This run uses the IHP SG13G2 PDK with a modified .lib file. The gates' delay, capacitance and power values were changed, so the results differ from those of the original IHP SG13G2. The other PDK files (.lef, .gds, wire RC) are unchanged.

===== src/rtl/sum_acc_pkg.sv =====
// sum_acc shared types and default sizing.
// FSM state encoding and datapath widths for the burst accumulator.
package sum_acc_pkg;

    typedef enum logic {
        ACCUM = 1'b0,
        HOLD  = 1'b1
    } state_t;

    localparam int DATA_W = 6;
    localparam int COUNT  = 8;
    localparam int ACC_W  = 8;

endpackage


===== src/rtl/sum_acc_ctrl.sv =====
// sum_acc control: burst FSM and result counter.
// Produces the handshakes and the accept/load/done strobes for the datapath.
module sum_acc_ctrl #(
    parameter int COUNT = sum_acc_pkg::COUNT
) (
    input  logic clk,
    input  logic rst,
    input  logic clear,
    input  logic in_valid,
    input  logic out_ready,
    output logic in_ready,
    output logic out_valid,
    output logic accept,
    output logic load,
    output logic done
);
    import sum_acc_pkg::*;

    localparam int CNT_W = $clog2(COUNT);

    state_t state;
    state_t state_nxt;
    logic [CNT_W-1:0] cnt;
    logic at_last;

    assign at_last = (cnt == CNT_W'(COUNT - 1));

    // State register
    always_ff @(posedge clk or posedge rst) begin
        if (rst) begin
            state <= ACCUM;
        end else begin
            state <= state_nxt;
        end
    end

    // Next-state: clear always returns to ACCUM
    always_comb begin
        state_nxt = state;
        if (clear) begin
            state_nxt = ACCUM;
        end else begin
            unique case (state)
                ACCUM: if (load) state_nxt = HOLD;
                HOLD:  if (out_ready) state_nxt = ACCUM;
                default: state_nxt = ACCUM;
            endcase
        end
    end

    // Handshake outputs and datapath strobes
    always_comb begin
        in_ready  = (state == ACCUM) && !clear;
        out_valid = (state == HOLD);
        accept    = in_ready && in_valid;
        load      = accept && at_last;
        done      = (state == HOLD) && out_ready && !clear;
    end

    // Burst counter: counts accepts, wraps on the final one
    always_ff @(posedge clk or posedge rst) begin
        if (rst) begin
            cnt <= '0;
        end else if (clear) begin
            cnt <= '0;
        end else if (accept) begin
            cnt <= at_last ? '0 : cnt + 1'b1;
        end
    end

endmodule


===== src/rtl/sum_acc.sv =====
// sum_acc: sums bursts of COUNT adder results into an ACC_W total.
// Datapath (accumulator, sticky carry, output registers) lives here.
module sum_acc #(
    parameter int DATA_W = sum_acc_pkg::DATA_W,
    parameter int COUNT  = sum_acc_pkg::COUNT,
    parameter int ACC_W  = sum_acc_pkg::ACC_W
) (
    input  logic              clk,
    input  logic              rst,
    input  logic              clear,
    input  logic              in_valid,
    output logic              in_ready,
    input  logic [DATA_W-1:0] in_data,
    output logic              out_valid,
    input  logic              out_ready,
    output logic [ACC_W-1:0]  out_sum,
    output logic              out_ovf
);
    import sum_acc_pkg::*;

    localparam int EXT_W = ACC_W + 1;

    logic             accept;
    logic             load;
    logic             done;
    logic [ACC_W-1:0] acc;
    logic             ovf;
    logic [EXT_W-1:0] sum_ext;

    sum_acc_ctrl #(
        .COUNT(COUNT)
    ) u_ctrl (
        .clk      (clk),
        .rst      (rst),
        .clear    (clear),
        .in_valid (in_valid),
        .out_ready(out_ready),
        .in_ready (in_ready),
        .out_valid(out_valid),
        .accept   (accept),
        .load     (load),
        .done     (done)
    );

    // One extra bit so the carry out of ACC_W is visible
    assign sum_ext = {1'b0, acc} + EXT_W'(in_data);

    // Running total and sticky wrap flag for the current burst
    always_ff @(posedge clk or posedge rst) begin
        if (rst) begin
            acc <= '0;
            ovf <= 1'b0;
        end else if (clear || done) begin
            acc <= '0;
            ovf <= 1'b0;
        end else if (accept) begin
            acc <= sum_ext[ACC_W-1:0];
            ovf <= ovf | sum_ext[ACC_W];
        end
    end

    // Capture the burst total on the final accept; held through HOLD
    always_ff @(posedge clk or posedge rst) begin
        if (rst) begin
            out_sum <= '0;
            out_ovf <= 1'b0;
        end else if (load) begin
            out_sum <= sum_ext[ACC_W-1:0];
            out_ovf <= ovf | sum_ext[ACC_W];
        end
    end

endmodule


===== config.mk =====
export PLATFORM = ihp-sg13g2
export DESIGN_NAME = sum_acc
export DESIGN_NICKNAME = d
export VERILOG_FILES = /design/src/rtl/sum_acc_pkg.sv /design/src/rtl/sum_acc_ctrl.sv /design/src/rtl/sum_acc.sv
export SDC_FILE = /design/constraint.sdc
export NUM_CORES = 1
export LEC_CHECK = 0
export BUFFER_PORTS_ARGS = -buffer_cell sg13g2_buf_4
export CAP_MARGIN = 20
export CORE_MARGIN = 20
export CORE_UTILIZATION = 35
export CTS_CLUSTER_DIAMETER = 200
export DETAILED_ROUTE_END_ITERATION = 8
export HOLD_SLACK_MARGIN = 0.08
export LIB_FILES = /design/modified/sg13g2_stdcell_typ_1p20V_25C.lib
export PLACE_DENSITY = 0.58
export SLEW_MARGIN = 30
export SYNTH_ARGS = -nofsm -noshare
export SYNTH_HDL_FRONTEND = slang
export SYNTH_SLANG_ARGS = --single-unit

===== constraint.sdc =====
create_clock -name clk -period 1.8 [get_ports clk]
set_clock_uncertainty 0.15 [all_clocks]
set_input_delay 0 -clock clk [delete_from_list [all_inputs] [get_ports clk]]
set_output_delay 0 -clock clk [all_outputs]
set_load 0.03 [all_outputs]

===== ihp-sg13g2_excerpts/config.mk =====
# Some lines of ihp-sg13g2/config.mk
# A value set with ?= is a default, which the design's own settings replace.
export DONT_USE_CELLS += \
sg13g2_lgcp_1 \
sg13g2_sighold \
sg13g2_slgcp_1 \
sg13g2_dfrbp_2
export IO_PLACER_V ?= Metal2
export IO_PLACER_H ?= Metal3
export CORE_MARGIN ?= 17.5
export PLACE_DENSITY ?= 0.65
export MIN_ROUTING_LAYER    ?= Metal2
export MAX_ROUTING_LAYER    ?= Metal5

===== ihp-sg13g2_excerpts/tech.lef =====
# Some lines of ihp-sg13g2/lef/sg13g2_tech.lef
LAYER Metal2
  TYPE ROUTING ;
  DIRECTION VERTICAL ;
  PITCH 0.48 ;
  WIDTH 0.20 ;
END Metal2
LAYER Metal3
  TYPE ROUTING ;
  DIRECTION HORIZONTAL ;
  PITCH 0.42 ;
  WIDTH 0.20 ;
END Metal3
LAYER Metal4
  TYPE ROUTING ;
  DIRECTION VERTICAL ;
  PITCH 0.48 ;
  WIDTH 0.20 ;
END Metal4
LAYER Metal5
  TYPE ROUTING ;
  DIRECTION HORIZONTAL ;
  PITCH 0.42 ;
  WIDTH 0.20 ;
END Metal5
# Some lines of ihp-sg13g2/lef/sg13g2_stdcell.lef
SITE CoreSite
  CLASS CORE ;
  SIZE 0.48 BY 3.78 ;
END CoreSite

===== ihp-sg13g2_excerpts/setRC.tcl =====
# Some lines of ihp-sg13g2/setRC.tcl
# kohm/um and pF/um, for estimates until the routed wires are extracted.
set_layer_rc -layer Metal2 -resistance 2.53519E-03 -capacitance 1.69121E-04
set_layer_rc -layer Metal3 -resistance 1.54329E-03 -capacitance 1.82832E-04
set_layer_rc -layer Metal4 -resistance 6.31424E-04 -capacitance 1.66454E-04
set_layer_rc -layer Metal5 -resistance 6.84051E-04 -capacitance 8.57431E-05
set_wire_rc -signal -resistance 2.07259E-03 -capacitance 1.73072E-04
set_wire_rc -clock -resistance 2.48603E-03 -capacitance 1.44812E-04

===== ihp-sg13g2_excerpts/modified/cells.lib =====
/* modified .lib: these are not the original PDK's values */
/* Excerpt of the modified library that the flow read. Cells: for some kinds of gate, the type with
   the most total area after synthesis of the first run. It also covers part of the worst setup path
   after layout of the first run. Delay tables are given for some arcs of that path, cut to the rows
   and columns near its slews and loads. Of an arc's conditions, only those that set its delay on
   the path are kept. The other tables are samples, cut to their first index points. Everything else
   is left out. */
/* /design/modified/sg13g2_stdcell_typ_1p20V_25C.lib (modified) */
library (sg13g2_stdcell_typ_1p20V_25C) {
  delay_model : table_lookup;
  capacitive_load_unit (1,pf);
  leakage_power_unit : "1pW";
  time_unit : "1ns";
  voltage_unit : "1V";
  input_threshold_pct_fall : 50;
  input_threshold_pct_rise : 50;
  nom_voltage : 1.2;
  output_threshold_pct_fall : 50;
  output_threshold_pct_rise : 50;
  slew_lower_threshold_pct_fall : 20;
  slew_lower_threshold_pct_rise : 20;
  slew_upper_threshold_pct_fall : 80;
  slew_upper_threshold_pct_rise : 80;
  power_lut_template (POWER_7x7ds1) {
    variable_1 : input_transition_time;
    variable_2 : total_output_net_capacitance;
  }
  lu_table_template (TIMING_DELAY_7x7ds1) {
    variable_1 : input_net_transition;
    variable_2 : total_output_net_capacitance;
  }
  power_lut_template (passive_POWER_7x1ds1) {
    variable_1 : input_transition_time;
  }
  cell (sg13g2_a21oi_1) {
    area : 9.072;
    cell_leakage_power : 92.7264;
    pin (Y) {
      direction : "output";
      function : "!((A1*A2)+B1)";
      max_capacitance : 0.3;
    }
    pin (A1) {
      direction : "input";
      capacitance : 0.00289336;
      rise_capacitance : 0.00286648;
      fall_capacitance : 0.00292024;
    }
    pin (A2) {
      direction : "input";
      capacitance : 0.00292751;
      rise_capacitance : 0.00297199;
      fall_capacitance : 0.00288303;
    }
    pin (B1) {
      direction : "input";
      capacitance : 0.00276316;
      rise_capacitance : 0.00283085;
      fall_capacitance : 0.00269548;
    }
  }
  cell (sg13g2_a22oi_1) {
    area : 10.8486;
    pin (Y) {
      direction : "output";
      function : "!((A1*A2)+(B1*B2))";
      max_capacitance : 0.3;
      timing () {
        related_pin : "B1";
        timing_sense : negative_unate;
        timing_type : combinational;
        when : "(A1 * !A2)";
        cell_fall (TIMING_DELAY_7x7ds1) {
          index_1 ("0.0186, 0.0966, 0.174");
          index_2 ("0.001, 0.0234, 0.039");
          values ( \
            "0.0424327, 0.143125, 0.212157", \
            "0.0702798, 0.183357, 0.253194", \
            "0.0872096, 0.217464, 0.290561" \
          );
        }
      }
    }
    pin (A1) {
      direction : "input";
      capacitance : 0.00297947;
      rise_capacitance : 0.00295735;
      fall_capacitance : 0.00300158;
    }
    pin (A2) {
      direction : "input";
      capacitance : 0.00297186;
      rise_capacitance : 0.00302118;
      fall_capacitance : 0.00292256;
    }
    pin (B1) {
      direction : "input";
      capacitance : 0.00291636;
      rise_capacitance : 0.00304805;
      fall_capacitance : 0.00278467;
    }
    pin (B2) {
      direction : "input";
      capacitance : 0.00289477;
      rise_capacitance : 0.00295564;
      fall_capacitance : 0.00283392;
    }
  }
  cell (sg13g2_and2_1) {
    area : 9.072;
    cell_leakage_power : 108.712;
    pin (X) {
      direction : "output";
      function : "(A*B)";
      max_capacitance : 0.3;
      timing () {
        related_pin : "A";
        timing_sense : positive_unate;
        timing_type : combinational;
        cell_rise (TIMING_DELAY_7x7ds1) {
          index_1 ("0.0186, 0.0966, 0.174");
          index_2 ("0.001, 0.0234, 0.039");
          values ( \
            "0.0841978, 0.171554, 0.227057", \
            "0.125079, 0.213671, 0.269077", \
            "0.151906, 0.241548, 0.297241" \
          );
        }
      }
    }
    pin (A) {
      direction : "input";
      capacitance : 0.00368671;
      rise_capacitance : 0.00368934;
      fall_capacitance : 0.00368407;
    }
    pin (B) {
      direction : "input";
      capacitance : 0.00367737;
      rise_capacitance : 0.00375477;
      fall_capacitance : 0.00359997;
    }
  }
  cell (sg13g2_buf_4) {
    area : 14.5152;
    cell_leakage_power : 269.883;
    pin (X) {
      direction : "output";
      function : "A";
      max_capacitance : 1.2;
      timing () {
        related_pin : "A";
        timing_sense : positive_unate;
        timing_type : combinational;
        cell_rise (TIMING_DELAY_7x7ds1) {
          index_1 ("0.0186, 0.0966");
          index_2 ("0.001, 0.0936");
          values ( \
            "0.0956646, 0.197737", \
            "0.151959, 0.255628" \
          );
        }
      }
    }
    pin (A) {
      direction : "input";
      capacitance : 0.00362811;
      rise_capacitance : 0.00378202;
      fall_capacitance : 0.00347421;
    }
  }
  cell (sg13g2_dfrbpq_1) {
    area : 48.9888;
    cell_leakage_power : 520.726;
    pin (Q) {
      direction : "output";
      function : "IQ";
      max_capacitance : 0.3;
      timing () {
        related_pin : "CLK";
        timing_sense : non_unate;
        timing_type : rising_edge;
        cell_rise (TIMING_DELAY_7x7ds1) {
          index_1 ("0.0186, 0.0966, 0.174");
          index_2 ("0.001, 0.0234, 0.039");
          values ( \
            "0.179759, 0.254789, 0.304603", \
            "0.222965, 0.298657, 0.348604", \
            "0.252485, 0.328037, 0.377972" \
          );
        }
      }
    }
    pin (CLK) {
      direction : "input";
      capacitance : 0.00326822;
      rise_capacitance : 0.00350383;
      fall_capacitance : 0.00299334;
      internal_power () {
        rise_power (passive_POWER_7x1ds1) {
          index_1 ("0.0186, 0.0966, 0.174");
          values ( \
            "0.00850604, 0.00820859, 0.00822891" \
          );
        }
      }
    }
    pin (D) {
      direction : "input";
      capacitance : 0.00167515;
      rise_capacitance : 0.00166325;
      fall_capacitance : 0.00168707;
    }
    pin (RESET_B) {
      direction : "input";
      capacitance : 0.00600226;
      rise_capacitance : 0.00601398;
      fall_capacitance : 0.00599249;
    }
    ff (IQ,IQN) {
      clear : "RESET_B'";
      clocked_on : "CLK";
      next_state : "D";
    }
  }
  cell (sg13g2_dlygate4sd3_1) {
    area : 16.3296;
    pin (X) {
      direction : "output";
      function : "A";
      max_capacitance : 0.3;
      timing () {
        related_pin : "A";
        timing_sense : positive_unate;
        timing_type : combinational;
        cell_rise (TIMING_DELAY_7x7ds1) {
          index_1 ("0.0186, 0.0966, 0.174");
          index_2 ("0.001, 0.0234");
          values ( \
            "0.465819, 0.570989", \
            "0.520653, 0.625875", \
            "0.56116, 0.66627" \
          );
        }
      }
    }
    pin (A) {
      direction : "input";
      capacitance : 0.00147171;
      rise_capacitance : 0.0014535;
      fall_capacitance : 0.00148994;
    }
  }
  cell (sg13g2_inv_1) {
    area : 5.4432;
    cell_leakage_power : 64.2633;
    pin (Y) {
      direction : "output";
      function : "!(A)";
      max_capacitance : 0.3;
      timing () {
        related_pin : "A";
        timing_sense : negative_unate;
        timing_type : combinational;
        cell_rise (TIMING_DELAY_7x7ds1) {
          index_1 ("0.0186, 0.0966");
          index_2 ("0.001, 0.0234, 0.039");
          values ( \
            "0.0250889, 0.103574, 0.156327", \
            "0.0485967, 0.155402, 0.210257" \
          );
        }
      }
    }
    pin (A) {
      direction : "input";
      capacitance : 0.00384238;
      rise_capacitance : 0.00391173;
      fall_capacitance : 0.00377305;
    }
  }
  cell (sg13g2_mux2_1) {
    area : 18.144;
    cell_leakage_power : 189.681;
    pin (X) {
      direction : "output";
      function : "(!S*A0)+(S*A1)";
      max_capacitance : 0.3;
      timing () {
        related_pin : "A1";
        timing_sense : positive_unate;
        timing_type : combinational;
        cell_fall (TIMING_DELAY_7x7ds1) {
          index_1 ("0.0186, 0.0966, 0.174");
          index_2 ("0.001, 0.0234");
          values ( \
            "0.164889, 0.292006", \
            "0.218748, 0.347543", \
            "0.259588, 0.391996" \
          );
        }
      }
    }
    pin (A0) {
      direction : "input";
      capacitance : 0.0030308;
      rise_capacitance : 0.00307708;
      fall_capacitance : 0.00298451;
    }
    pin (A1) {
      direction : "input";
      capacitance : 0.00314422;
      rise_capacitance : 0.00319032;
      fall_capacitance : 0.00309813;
    }
    pin (S) {
      direction : "input";
      capacitance : 0.00550484;
      rise_capacitance : 0.00555528;
      fall_capacitance : 0.00545439;
    }
  }
  cell (sg13g2_nand2_1) {
    area : 7.2576;
    cell_leakage_power : 51.9972;
    pin (Y) {
      direction : "output";
      function : "!(A*B)";
      max_capacitance : 0.3;
      timing () {
        related_pin : "A";
        timing_sense : negative_unate;
        timing_type : combinational;
        cell_rise (TIMING_DELAY_7x7ds1) {
          index_1 ("0.0186, 0.0966");
          index_2 ("0.001, 0.0234");
          values ( \
            "0.0288519, 0.110313", \
            "0.0555061, 0.164482" \
          );
        }
      }
    }
    pin (A) {
      direction : "input";
      capacitance : 0.00303023;
      rise_capacitance : 0.00307402;
      fall_capacitance : 0.00298643;
    }
    pin (B) {
      direction : "input";
      capacitance : 0.00312703;
      rise_capacitance : 0.00325083;
      fall_capacitance : 0.00300321;
    }
  }
  cell (sg13g2_nor2_1) {
    area : 7.2576;
    cell_leakage_power : 97.0205;
    pin (Y) {
      direction : "output";
      function : "!(A+B)";
      max_capacitance : 0.3;
    }
    pin (A) {
      direction : "input";
      capacitance : 0.00346638;
      rise_capacitance : 0.00343389;
      fall_capacitance : 0.00349887;
    }
    pin (B) {
      direction : "input";
      capacitance : 0.00332773;
      rise_capacitance : 0.00341176;
      fall_capacitance : 0.00324369;
    }
  }
  cell (sg13g2_nor4_2) {
    area : 21.7728;
    pin (Y) {
      direction : "output";
      function : "!(A+B+C+D)";
      max_capacitance : 0.6;
      timing () {
        related_pin : "A";
        timing_sense : negative_unate;
        timing_type : combinational;
        cell_rise (TIMING_DELAY_7x7ds1) {
          index_1 ("0.0966, 0.174, 0.3294");
          index_2 ("0.001, 0.0468");
          values ( \
            "0.124361, 0.375029", \
            "0.139516, 0.392805", \
            "0.160103, 0.424036" \
          );
        }
      }
    }
    pin (A) {
      direction : "input";
      capacitance : 0.00656512;
      rise_capacitance : 0.00648928;
      fall_capacitance : 0.00664096;
    }
    pin (B) {
      direction : "input";
      capacitance : 0.00651756;
      rise_capacitance : 0.00649778;
      fall_capacitance : 0.00653733;
    }
    pin (C) {
      direction : "input";
      capacitance : 0.00646615;
      rise_capacitance : 0.00649817;
      fall_capacitance : 0.00643413;
    }
    pin (D) {
      direction : "input";
      capacitance : 0.00630873;
      rise_capacitance : 0.0065193;
      fall_capacitance : 0.00609816;
    }
  }
  cell (sg13g2_o21ai_1) {
    area : 9.072;
    cell_leakage_power : 84.8488;
    pin (Y) {
      direction : "output";
      function : "!((A1+A2)*B1)";
      max_capacitance : 0.3;
      timing () {
        related_pin : "A1";
        timing_sense : negative_unate;
        timing_type : combinational;
        cell_fall (TIMING_DELAY_7x7ds1) {
          index_1 ("0.0966, 0.174, 0.3294, 0.6408");
          index_2 ("0.001, 0.0234, 0.039, 0.0648");
          values ( \
            "0.0798013, 0.192445, 0.263491, 0.380043", \
            "0.0979757, 0.224865, 0.298718, 0.41649", \
            "0.121502, 0.277458, 0.359647, 0.484623", \
            "0.149975, 0.358019, 0.457657, 0.60058" \
          );
        }
      }
      timing () {
        related_pin : "A2";
        timing_sense : negative_unate;
        timing_type : combinational;
        cell_fall (TIMING_DELAY_7x7ds1) {
          index_1 ("0.0186, 0.0966, 0.174, 0.3294");
          index_2 ("0.001, 0.0234, 0.039");
          values ( \
            "0.0428614, 0.145704, 0.215667", \
            "0.0681965, 0.183928, 0.254795", \
            "0.0820457, 0.215441, 0.289668", \
            "0.098429, 0.266188, 0.349352" \
          );
        }
      }
      internal_power () {
        related_pin : "B1";
        rise_power (POWER_7x7ds1) {
          index_1 ("0.0186, 0.0966, 0.174");
          index_2 ("0.001, 0.0234, 0.039");
          values ( \
            "0.00212315, 0.002767, 0.00275744", \
            "0.00193088, 0.00247109, 0.00251995", \
            "0.00211677, 0.00228974, 0.00246069" \
          );
        }
      }
    }
    pin (A1) {
      direction : "input";
      capacitance : 0.00394471;
      rise_capacitance : 0.00405309;
      fall_capacitance : 0.00383634;
    }
    pin (A2) {
      direction : "input";
      capacitance : 0.0039085;
      rise_capacitance : 0.00412722;
      fall_capacitance : 0.00368978;
    }
    pin (B1) {
      direction : "input";
      capacitance : 0.00375527;
      rise_capacitance : 0.00386056;
      fall_capacitance : 0.00364998;
    }
  }
  cell (sg13g2_or3_2) {
    area : 14.5152;
    cell_leakage_power : 166.977;
    pin (X) {
      direction : "output";
      function : "(A+B+C)";
      max_capacitance : 0.6;
      timing () {
        related_pin : "A";
        timing_sense : positive_unate;
        timing_type : combinational;
        cell_rise (TIMING_DELAY_7x7ds1) {
          index_1 ("0.0186, 0.0966, 0.174");
          index_2 ("0.001, 0.0468, 0.078");
          values ( \
            "0.110958, 0.220708, 0.286159", \
            "0.176185, 0.286987, 0.352249", \
            "0.222917, 0.336741, 0.401814" \
          );
        }
      }
    }
    pin (A) {
      direction : "input";
      capacitance : 0.00248226;
      rise_capacitance : 0.00249022;
      fall_capacitance : 0.00247429;
    }
    pin (B) {
      direction : "input";
      capacitance : 0.00242068;
      rise_capacitance : 0.00245408;
      fall_capacitance : 0.00238728;
    }
    pin (C) {
      direction : "input";
      capacitance : 0.00230084;
      rise_capacitance : 0.0023952;
      fall_capacitance : 0.00220648;
    }
  }
  cell (sg13g2_xnor2_1) {
    area : 14.5152;
    cell_leakage_power : 188.924;
    pin (Y) {
      direction : "output";
      function : "!(A^B)";
      max_capacitance : 0.3;
      timing () {
        related_pin : "A";
        timing_sense : non_unate;
        timing_type : combinational;
        cell_rise (TIMING_DELAY_7x7ds1) {
          index_1 ("0.0186, 0.0966, 0.174");
          index_2 ("0.001, 0.0234");
          values ( \
            "0.069083, 0.236747", \
            "0.104061, 0.2776", \
            "0.12579, 0.312886" \
          );
        }
      }
      internal_power () {
        related_pin : "B";
        rise_power (POWER_7x7ds1) {
          index_1 ("0.0186, 0.0966, 0.174");
          index_2 ("0.001, 0.0234");
          values ( \
            "0.00747738, 0.0074463", \
            "0.00716042, 0.00730861", \
            "0.00716567, 0.00732172" \
          );
        }
      }
    }
    pin (A) {
      direction : "input";
      capacitance : 0.00618397;
      rise_capacitance : 0.00622048;
      fall_capacitance : 0.00614746;
    }
    pin (B) {
      direction : "input";
      capacitance : 0.00559714;
      rise_capacitance : 0.00562057;
      fall_capacitance : 0.00557371;
    }
  }
}

The following results are with the modified .lib, not the original.
# Word level (Yosys, flattened, before mapping)
# Index checks and enable logic that the tools add are counted.
# W data, S select, Z words.
# word_totals
word_cells	31
reg_bits	22
latch_bits	0
in_bits	11
mem_bits_rw	0
rom_bits	0
mem_count	0
output_inout_bits	11
# classes
bitwise	2
eq_ne	1
n_div	0
reduce_logical	9
shifts	0
magnitude_cmp	0
n_mux	11
addsub	2
n_mul	0
# ops
operator	count
$mux W8	2
$add A8 B6 Y9	1
$mux W3	3
$logic_and A1 B1 Y1	5
$mux W1	5
$reduce_bool A2 Y1	2
$add A3 B1 Y3 const B	1
$eq A3 B3 Y1 const B	1
$pmux W1 S2	1
$logic_not A1 Y1	1
$logic_or A1 B1 Y1	1
$not A1 Y1	1
$or A1 B1 Y1	1

# Depth between registers and ports, before layout
# Gate-level depths: netlist of the first run.
# depth
ltp_word	7
depth_mapped	6
ltp_nobuf	6

# By module
# From an unflattened synthesis of the first run, not the netlist that was laid out.
# unflattened
cells_unflattened	161
area_unflattened_um2	2527.4
# by_module_without_submodules
module	seq_area_each_um2	area_per_inst_um2	cells_per_inst	n_inst
sum_acc	881.8	2157.3	138	1
sum_acc_ctrl	196.0	370.1	23	1

# Worst setup path before layout of the first run
# No wires, ideal clock.
# synth_timing
kind	register to register
startpoint	reg u_ctrl.state, in the netlist u_ctrl.out_valid
endpoint	reg out_sum[2]
n_path_buf	2
t_required_ps	1498
arrival_time_ps	1212
path_stages_with_launch	7
period_less_slack_ps	1514
setup_ps	152
slack_ps	286
path_cell_list	dfrbpq_1 nand2b_2 nor2_2 nand4_1 buf_4 buf_4 o21ai_1
# synth_via
elab_chain_cells	4
# synth_rtl
item	line	source
start: declaration	sum_acc_ctrl.sv:21	state_t state;
start signal: assignment	sum_acc_ctrl.sv:33	state <= state_nxt;
$not A1 Y1	sum_acc_ctrl.sv:53	in_ready = (state == ACCUM) && !clear;
$logic_and A1 B1 Y1	sum_acc_ctrl.sv:53	
$logic_and A1 B1 Y1	sum_acc_ctrl.sv:55	accept = in_ready && in_valid;
$logic_and A1 B1 Y1	sum_acc_ctrl.sv:56	load = accept && at_last;
end signal: assignment	sum_acc.sv:68	out_sum <= sum_ext[ACC_W-1:0];
end: declaration	sum_acc.sv:16	output logic [ACC_W-1:0] out_sum,
# Every way passes these cells.
# A chain may end at the register's enable or synchronous reset.

# Worst setup path after layout of the first run
# layout_timing
startpoint	in in_data[0]
endpoint	reg acc[7]
# layout_via
elab_chain_cells	3
# layout_rtl
item	line	source
start: declaration	sum_acc.sv:13	input logic [DATA_W-1:0] in_data,
$add A8 B6 Y9	sum_acc.sv:46	assign sum_ext = {1'b0, acc} + EXT_W'(in_data);
$mux W8	sum_acc.sv:56	end else if (accept) begin
$mux W8	sum_acc.sv:53	end else if (clear || done) begin
end signal: assignment	sum_acc.sv:57	acc <= sum_ext[ACC_W-1:0];
end: declaration	sum_acc.sv:26	logic [ACC_W-1:0] acc;
# Every way passes these cells. The select of a mux whose other input is x is not followed.

# Use of the excerpt's cells after synthesis of the first run
# synth_cell_usage
cell	count	area_um2
dfrbpq_1	22	1077.8
o21ai_1	24	217.7
xnor2_1	10	145.2
nand2_1	18	130.6
nor2_1	13	94.3
a21oi_1	6	54.4
buf_4	3	43.5
a22oi_1	4	43.4
nor4_2	1	21.8
and2_1	2	18.1
mux2_1	1	18.1
inv_1	3	16.3
or3_2	1	14.5
types not in the excerpt (13)	24	266.7
total	132	2162.6

# Slew, load and delay along the final worst setup path of the first run
# Loads are pin plus wire capacitance. Wire resistance can move a delay away from a plain table lookup.
# layout_launch
kind	input to register
port_arrival_ns	0.0000
# layout_arcs
cell	arc	edges	wire_delay_in_ns	in_slew_ns	load_pF	cell_delay_ns
dlygate4sd3_1	A -> X	rise -> rise	0.0000	0.0000	0.0043	0.4684
buf_4	A -> X	rise -> rise	0.0000	0.0529	0.0245	0.1464
a22oi_1	B1 -> Y	rise -> fall	0.0002	0.0556	0.0187	0.1398
nor4_2	A -> Y	fall -> rise	0.0003	0.1516	0.0194	0.2365
o21ai_1	A1 -> Y	rise -> fall	0.0002	0.1970	0.0274	0.2518
nor2_2	B -> Y	fall -> rise	0.0005	0.2025	0.0150	0.1184
o21ai_1	A2 -> Y	rise -> fall	0.0001	0.0976	0.0039	0.0833
mux2_1	A1 -> X	fall -> fall	0.0000	0.0648	0.0034	0.2105
# layout_path_end
arrival_time_ns	1.6568
t_required_ns	1.7806
slack_ns	0.1238

The following results are with the modified .lib, not the original.
==> results.json, run 1 <==
{
  "crit_required_ps": 1780,
  "clk_latency_ps": 270,
  "num_vias": 993,
  "num_tap_cells": 0,
  "worst-r2r-setup-slack_ps": 150,
  "p_per_area_nw_per_um2": 330,
  "dp_hpwl_um": 3000,
  "synthFlopType": "dfrbpq_1",
  "rows": 20,
  "busiest_layer": "Metal2",
  "min_from": "ovf",
  "synth_comb_area_leader": "simple AND/OR/NAND/NOR gates",
  "path_cells": "dlygate4sd3_1 > buf_4 > a22oi_1 > nor4_2 > o21ai_1 > nor2_2 > o21ai_1 > mux2_1",
  "holdPathStages": 2,
  "postCtsHoldBufs": 10,
  "wirelength_um": 3870,
  "grtUsagemetal3": 0.0581,
  "finalSetupViolCount": 0,
  "clk_pin_slew_ps": 60,
  "synth_area_sq_um": 2160,
  "ios": 22,
  "dp_worst_setup_slack_ps": 164,
  "p_leak_nw": 129,
  "synth-simple-area-share": 0.195,
  "grt.total_usage": 0.0406,
  "antenna_found_initial": 0,
  "cp_slowest_cell": "dlygate4sd3_1",
  "tns_ps": 0,
  "fillers": 368,
  "tightestPinTransition_ps": 364,
  "arrival_ps": 1660,
  "drc": 0,
  "htree_levels": 2,
  "final_common_cell": "buf_4",
  "syn_inst": 132,
  "slew_headroom": 0.855,
  "cts_setup_buffers": 0,
  "critPathMaxFanout": 5,
  "numPortBuffers": 21,
  "grtUsagemetal2": 0.111,
  "hold_class": "flip-flop to flip-flop",
  "grt_pass1_wl_um": 6290,
  "synth_top_cell_area_share": 0.498,
  "crit_type": "input pin to flip-flop",
  "dieArea_sq_um": 14100,
  "reg2reg_from": "acc[1]",
  "synth_seq_area_share": 0.498,
  "area_growth_pct": 26.7,
  "cts_root_buffer": "buf_4",
  "dieWidth_um": 119,
  "synth_area_leaders": "dfrbpq_1, o21ai_1, xnor2_1, nand2_1, nor2_1",
  "gp_congestion": 0.474,
  "numCtsBuffers": 5,
  "max-vdd-ir-drop_v": 0.00201,
  "grt_max_degree": 9,
  "synth_compound_area_frac": 0.164,
  "cts_buffer_depth": 2,
  "totalPowerFinal_w": 0.000905,
  "diodes": 0,
  "drv_fanout": 0,
  "fmax_mhz": 597,
  "numClockSinks": 22,
  "drt_first_pass_iters": 4,
  "syn_nets": 143,
  "final_cell_mix": "buf_4, o21ai_1, dfrbpq_1",
  "ys_warn_count": 1,
  "grt_pass1_vias": 1014,
  "status": "finished clean",
  "drv_slew": 0,
  "worstRegToRegCells": 6,
  "cts_resized": 0,
  "slowest_delay_ps": 470,
  "gr-total-overflow": 0,
  "holdPathEnd": "ovf",
  "drive_gt1_frac": 0.195,
  "crit_path_frequent_cell": "o21ai_1",
  "maxCapViolations": 0,
  "fp.dieH_um": 119,
  "muxShareOfSynthArea": 0.00839,
  "hold_viol": 0,
  "start_kind": "input pin",
  "synth-xor-area-share": 0.101,
  "use_metal4": 0,
  "fin_ws_ps": 124,
  "worstSetupEndpointType": "flip-flop",
  "r2r_end": "acc[7]",
  "core_sq_um": 5910,
  "drt_iter0_markers": 55,
  "wire_per_inst_um": 22.3,
  "synth.distinct_cells": 26,
  "timing.final.crit_period_ps": 1680,
  "cts_tree": "built",
  "synth_seq_cells": 22,
  "vias_per_cell": 5.71,
  "nNetsFinal": 185,
  "initial_core_util": 0.366,
  "min_period_over_period": 0.931,
  "antenna_left": 0,
  "rsz0062_at_grt": "false",
  "syn_avg_cell_area_sq_um": 16.4,
  "yosysTopAreaCell": "dfrbpq_1"
}
[stage by stage]
| step | std cells | hold slack [ps] | instance area [sq um] | utilization |
|---|---|---|---|---|
| 6_report | 174 | 180 | 2740 | 0.463 |
| 5_1_grt | 174 | 208 | 2740 | 0.463 |
| 2_1_floorplan | 132 | -56.2 | 2160 | - |
| 4_1_cts | 174 | 185 | 2740 | 0.463 |
| 3_5_place_dp | 157 | 59.3 | 2470 | 0.418 |
| 3_3_place_gp | 157 | 60.6 | 2470 | 0.418 |
[kinds of logic after synthesis]
logic type / after synthesis
AND/OR/NAND/NOR: 49
AO/OA/AOI/OAI: 37
flip-flops: 22
XOR/XNOR: 15
buffers and inverters: 8
multiplexers: 1
[state kept, by name, summed over array words and instances (netlist names)]
signal / flops
u_ctrl.cnt: 3
out_ovf: 1
acc: 8
u_ctrl.out_valid: 1
ovf: 1
out_sum: 8
[routing by layer]
metal | wire [um] | vias up
Metal3 | 1600 | 8
Metal2 | 2260 | 436
Metal5 | 0 | -
Metal1 | - | 549
Metal4 | 15 | 0
[cells in the mapped netlist, types with 2 or more instances]
| cell | instances |
|---|---|
| a21o_1 | 3 |
| nor2_1 | 13 |
| nor2_2 | 2 |
| nand2_1 | 18 |
| and2_1 | 2 |
| o21ai_1 | 24 |
| a21oi_1 | 6 |
| dfrbpq_1 | 22 |
| nor3_1 | 3 |
| nand3_1 | 2 |
| nand2b_1 | 2 |
| a22oi_1 | 4 |
| inv_1 | 3 |
| buf_4 | 3 |
| xnor2_1 | 10 |
| xor2_1 | 5 |
[where the power goes]
part / switching [W] / internal [W]
Clock: 0.000117 / 0.000128
Sequential: 0.0000139 / 0.000522
Combinational: 0.0000646 / 0.0000592
Total: 0.000196 / 0.000709
[critical path, delay by kind of cell]
family,cells,cell delay (ps)
AOI/OAI and AO/OA,3,470
buffers and inverters,2,620
muxes,1,210
and+or+nand+nor,2,360
[final cells by class]
class / count / area (sq um) / area share
clock buffer: 7 / 102 / 0.0371
inverter: 4 / 23.6 / 0.00861
multi-input combinational: 102 / 1010 / 0.369
sequential: 22 / 1080 / 0.393
timing repair buffer: 39 / 526 / 0.192
[worst max-delay path by stage]
stage | end | start | cells after the start
final | acc[7] | in_data[0] | 8
after detailed placement | acc[7] | acc[1] | 6
after CTS | acc[7] | in_data[0] | 8
after global routing | out_ovf | u_ctrl.out_valid | 6
after floorplan | out_sum[2] | u_ctrl.out_valid | 6
after global placement | acc[7] | acc[0] | 6
No activity file was read; power rests on OpenSTA's default activity.
==> run 2: changes to the inputs <==
RECOVER_POWER = 25   (was not set)
The following results are with the modified .lib, not the original.
==> run 2 against run 1 <==
Net effect: combinational power about the same; hold slack barely moved; critical path depth stayed put; maximum frequency grew 0.11%; register-to-register slack about the same; sequential power about the same; total power about the same; clock power about the same; cell count did not move; utilization shrank 1.2 points; sequential share of layout area is 1.1 points higher; critical endpoint unchanged; largest cell class unchanged.
==> results.json, run 2 (same netlist as run 1, synthesis figures left out) <==
{
  "ios": 22,
  "postCtsHoldBufs": 10,
  "nNetsFinal": 185,
  "holdWs_ps": 180,
  "worstRegToRegCells": 6,
  "drv_slew": 0,
  "cp-startpoint": "in_data[0]",
  "fillers": 376,
  "numClockSinks": 22,
  "hold_viol": 0,
  "area_growth_pct": 23.3,
  "numCtsBuffers": 5,
  "wire_per_inst_um": 22.1,
  "final_cell_mix": "o21ai_1, dfrbpq_1, nand2_1, buf_1, buf_4",
  "p_per_area_nw_per_um2": 339,
  "drv_fanout": 0,
  "status": "finished clean",
  "fp.dieH_um": 119,
  "antenna_left": 0,
  "dieArea_sq_um": 14100,
  "num_vias": 987,
  "crit_end": "acc[7]",
  "antenna_found_initial": 0,
  "reg2reg_from": "acc[1]",
  "gr-total-overflow": 0,
  "tightestPinTransition_ps": 362,
  "grt_pass1_wl_um": 6290,
  "cts_tree": "built",
  "htree_levels": 2,
  "r2r_end": "acc[7]",
  "top_regs": "acc x8, out_sum x8, u_ctrl.cnt x3",
  "rsz0062_at_grt": "false",
  "finalSetupViolCount": 0,
  "critPathMaxFanout": 5,
  "final_util": 0.451,
  "worstSetupEndpointType": "flip-flop",
  "hold_class": "flip-flop to flip-flop",
  "p_leak_nw": 129,
  "numPortBuffers": 21,
  "multi_input_area_sq_um": 1010,
  "crit_type": "input pin to flip-flop",
  "cts_root_buffer": "buf_4",
  "drt_first_pass_iters": 4,
  "timing.final.crit_period_ps": 1670,
  "min_period_over_period": 0.930,
  "initial_core_util": 0.366,
  "dp_worst_setup_slack_ps": 164,
  "clk_latency_ps": 270,
  "grt_pass1_vias": 1014,
  "clk_pin_slew_ps": 60,
  "grt.total_usage": 0.0406,
  "wirelength_um": 3850,
  "drive_gt1_frac": 0.132,
  "dp_hpwl_um": 3000,
  "core_sq_um": 5910,
  "final_common_cell": "o21ai_1",
  "start_kind": "input pin",
  "cts_resized": 0,
  "maxCapViolations": 0,
  "cts_buffer_depth": 2,
  "tns_ps": 0,
  "diodes": 0,
  "gp_congestion": 0.474,
  "arrival_ps": 1650,
  "crit_required_ps": 1780,
  "rows": 20,
  "drc": 0,
  "num_tap_cells": 0,
  "drt_iter0_markers": 49,
  "fin_ws_ps": 126,
  "max-vdd-ir-drop_v": 0.00201,
  "worst-r2r-setup-slack_ps": 150,
  "grt_max_degree": 9,
  "fmax_mhz": 597,
  "slew_headroom": 0.856,
  "dieWidth_um": 119,
  "vias_per_cell": 5.67,
  "seqCellArea_sq_um": 1080,
  "cts_setup_buffers": 0
}
-- run 2: cell count changes in the layout (fill, tap and decap cells not counted), sizes merged --
cell,change
buf,-1
dlygate4sd2,+1
-- run 2: metrics by stage --
stage / cells / total power (W) / instance area, sq um
final: 174 / 0.000904 / 2670
after global routing: 174 / 0.000943 / 2670
after CTS: 174 / 0.000916 / 2740
after detailed placement: 157 / 0.000657 / 2470
after global placement: 157 / 0.000655 / 2470
after floorplan: 132 / 0.000622 / 2160
-- run 2: critical path: stages --
cell           delay [ps]
dlygate4sd3_1         470
buf_4                 150
a22oi_1               140
nor4_2                240
o21ai_1               250
nor2_2                120
o21ai_1                80
mux2_1                210
-- run 2: power by group --
| group | switching (W) | internal (W) |
|---|---|---|
| Clock | 0.000117 | 0.000128 |
| Combinational | 0.0000646 | 0.0000589 |
| Sequential | 0.0000139 | 0.000522 |
-- run 2: layout make-up --
class | count | share of cell area
clock buffers | 7 | 0.0381
flip-flops and latches | 22 | 0.404
inverters | 4 | 0.00884
repair buffers | 39 | 0.170
multi-input cells | 102 | 0.379
-- run 2: layer usage --
metal   part of all wire  global-route usage  wire length, um  up-vias
Metal2              0.59               0.111             2260      429
Metal1                 -                   -                -      550
Metal3              0.41              0.0581             1580        8
Metal4            0.0039                   0               15        0
Metal5                 0                   0                0        -
-- run 2: worst min-delay path by stage --
stage	from	endpoint	depth (start not counted)
finish	ovf	ovf	2
global route	ovf	ovf	2
CTS	ovf	ovf	2
detailed placement	clear	u_ctrl.cnt[0]	2
global placement	clear	u_ctrl.cnt[1]	2
floorplan	out_ready	u_ctrl.out_valid	1
==> run 3: changes to the inputs <==
CORE_MARGIN = not set   (was 20)
The following results are with the modified .lib, not the original.
==> run 3 against run 2 <==
Net effect: combinational power about the same; clock power about the same; largest power group unchanged; utilization increased by 0.25 points; worst setup slack improved by 28 ps; die area decreased by 8.3%; maximum frequency increased by 1.7%; first-iteration DRC count decreased by 37%; non-clock buffer count increased by 1; critical endpoint unchanged; flip-flop and latch count unchanged; count of clock-buffer cells in the layout unchanged; cell count increased by 0.57%.
==> results.json, run 3 (same netlist as run 1, synthesis figures left out) <==
{
  "worstSetupEndpointType": "flip-flop",
  "fmax_mhz": 607,
  "cts_root_buffer": "buf_4",
  "min_period_over_period": 0.915,
  "grt_pass1_wl_um": 6110,
  "slew_headroom": 0.876,
  "drv_fanout": 0,
  "clk_latency_ps": 270,
  "final_cell_mix": "o21ai_1, dfrbpq_1, nand2_1, buf_4, buf_1",
  "p_leak_nw": 131,
  "hold_viol": 0,
  "dp_worst_setup_slack_ps": 208,
  "dp_hpwl_um": 2920,
  "drive_gt1_frac": 0.137,
  "grt.total_usage": 0.0432,
  "numClockSinks": 22,
  "grt_max_degree": 9,
  "wirelength_um": 3690,
  "hold_class": "flip-flop to flip-flop",
  "critPathMaxFanout": 5,
  "drv_slew": 0,
  "cts_tree": "built",
  "arrival_ps": 1620,
  "drt_iter0_markers": 31,
  "worstRegToRegCells": 6,
  "gr-total-overflow": 0,
  "top_regs": "acc x8, out_sum x8, u_ctrl.cnt x3",
  "num_tap_cells": 0,
  "drt_first_pass_iters": 4,
  "metal3_length_um": 1560,
  "clk_pin_slew_ps": 60,
  "cts_resized": 0,
  "drc": 0,
  "rsz0062_at_grt": "false",
  "ios": 22,
  "crit_type": "input pin to flip-flop",
  "diodes": 0,
  "htree_levels": 2,
  "grt_pass1_vias": 1043,
  "antenna_left": 0,
  "numCtsBuffers": 5,
  "dieArea_sq_um": 12900,
  "p_per_area_nw_per_um2": 337,
  "vias_per_cell": 5.67,
  "worst-r2r-setup-slack_ps": 180,
  "tightestPinTransition_ps": 311,
  "status": "finished clean",
  "fin_ws_ps": 154,
  "metal4_length_um": 42,
  "crit_end": "acc[7]",
  "max-vdd-ir-drop_v": 0.00157,
  "fp.dieH_um": 114,
  "dieWidth_um": 114,
  "initial_core_util": 0.366,
  "numPortBuffers": 21,
  "timing.final.crit_period_ps": 1650,
  "antenna_found_initial": 0,
  "crit_required_ps": 1780,
  "reg2reg_from": "acc[1]",
  "tns_ps": 0,
  "cts_buffer_depth": 2,
  "wl_metal2_um": 2090,
  "num_vias": 993,
  "area_growth_pct": 24.0,
  "final_common_cell": "o21ai_1",
  "maxCapViolations": 0,
  "start_kind": "input pin",
  "cts_setup_buffers": 0,
  "gp_congestion": 0.461,
  "wire_per_inst_um": 21.1,
  "cp-startpoint": "in_data[0]",
  "nNetsFinal": 186,
  "rows": 20,
  "core_sq_um": 5910,
  "finalSetupViolCount": 0,
  "r2r_end": "acc[7]"
}
## run 3: cell type report
| type | count | area (sq um) |
|---|---|---|
| multi-input cells | 102 | 1010 |
| fillers | 358 | 3230 |
| repair buffers | 40 | 468 |
| inverters | 4 | 23.6 |
| flip-flops and latches | 22 | 1080 |
| clock buffers | 7 | 102 |
## run 3: what timing repair did
item | 4_1_cts | 5_1_grt
hold buffers | 10 | 0
endpoints found under the setup margin | 0 | 0
hold endpoints to repair | 19 | 0
## run 3: where the power goes
group,internal (W),switching [W]
clock,0.000128,0.000116
sequential,0.000522,0.0000139
combinational,0.0000589,0.0000648
total,0.000708,0.000195
## run 3: how the worst min path moves through the flow
stage               startpoint                to  slack (ps)  cells after the start
floorplan            out_ready  u_ctrl.out_valid         -60                      1
global placement     out_ready  u_ctrl.out_valid          60                      2
detailed placement   out_ready  u_ctrl.out_valid          60                      2
CTS                        ovf               ovf         190                      2
global route               ovf               ovf         210                      2
finish                     ovf               ovf         180                      2
## run 3: stage by stage
stage | hold slack (ps) | total power (W) | util | cell area [sq um] | instances
2_1_floorplan | -56.2 | 0.000622 | - | 2160 | 132
3_3_place_gp | 57.7 | 0.000655 | 0.421 | 2490 | 158
3_5_place_dp | 61.1 | 0.000657 | 0.421 | 2490 | 158
4_1_cts | 187 | 0.000914 | 0.466 | 2750 | 175
5_1_grt | 213 | 0.000950 | 0.453 | 2680 | 175
6_report | 181 | 0.000904 | 0.453 | 2680 | 175
## run 3: routing by layer
layer   part of all wire  global-route usage  up-vias
Metal1                 -                   -      552
Metal2              0.57               0.108      430
Metal3              0.42              0.0688       11
Metal4             0.011                   0        0
Metal5                 0                   0        -
## run 3: worst max-delay path, stage by stage
cell           delay, ps
dlygate4sd3_1        470
buf_4                150
a22oi_1              130
nor4_2               220
o21ai_1              240
nor2_2               120
o21ai_1               80
mux2_1               210
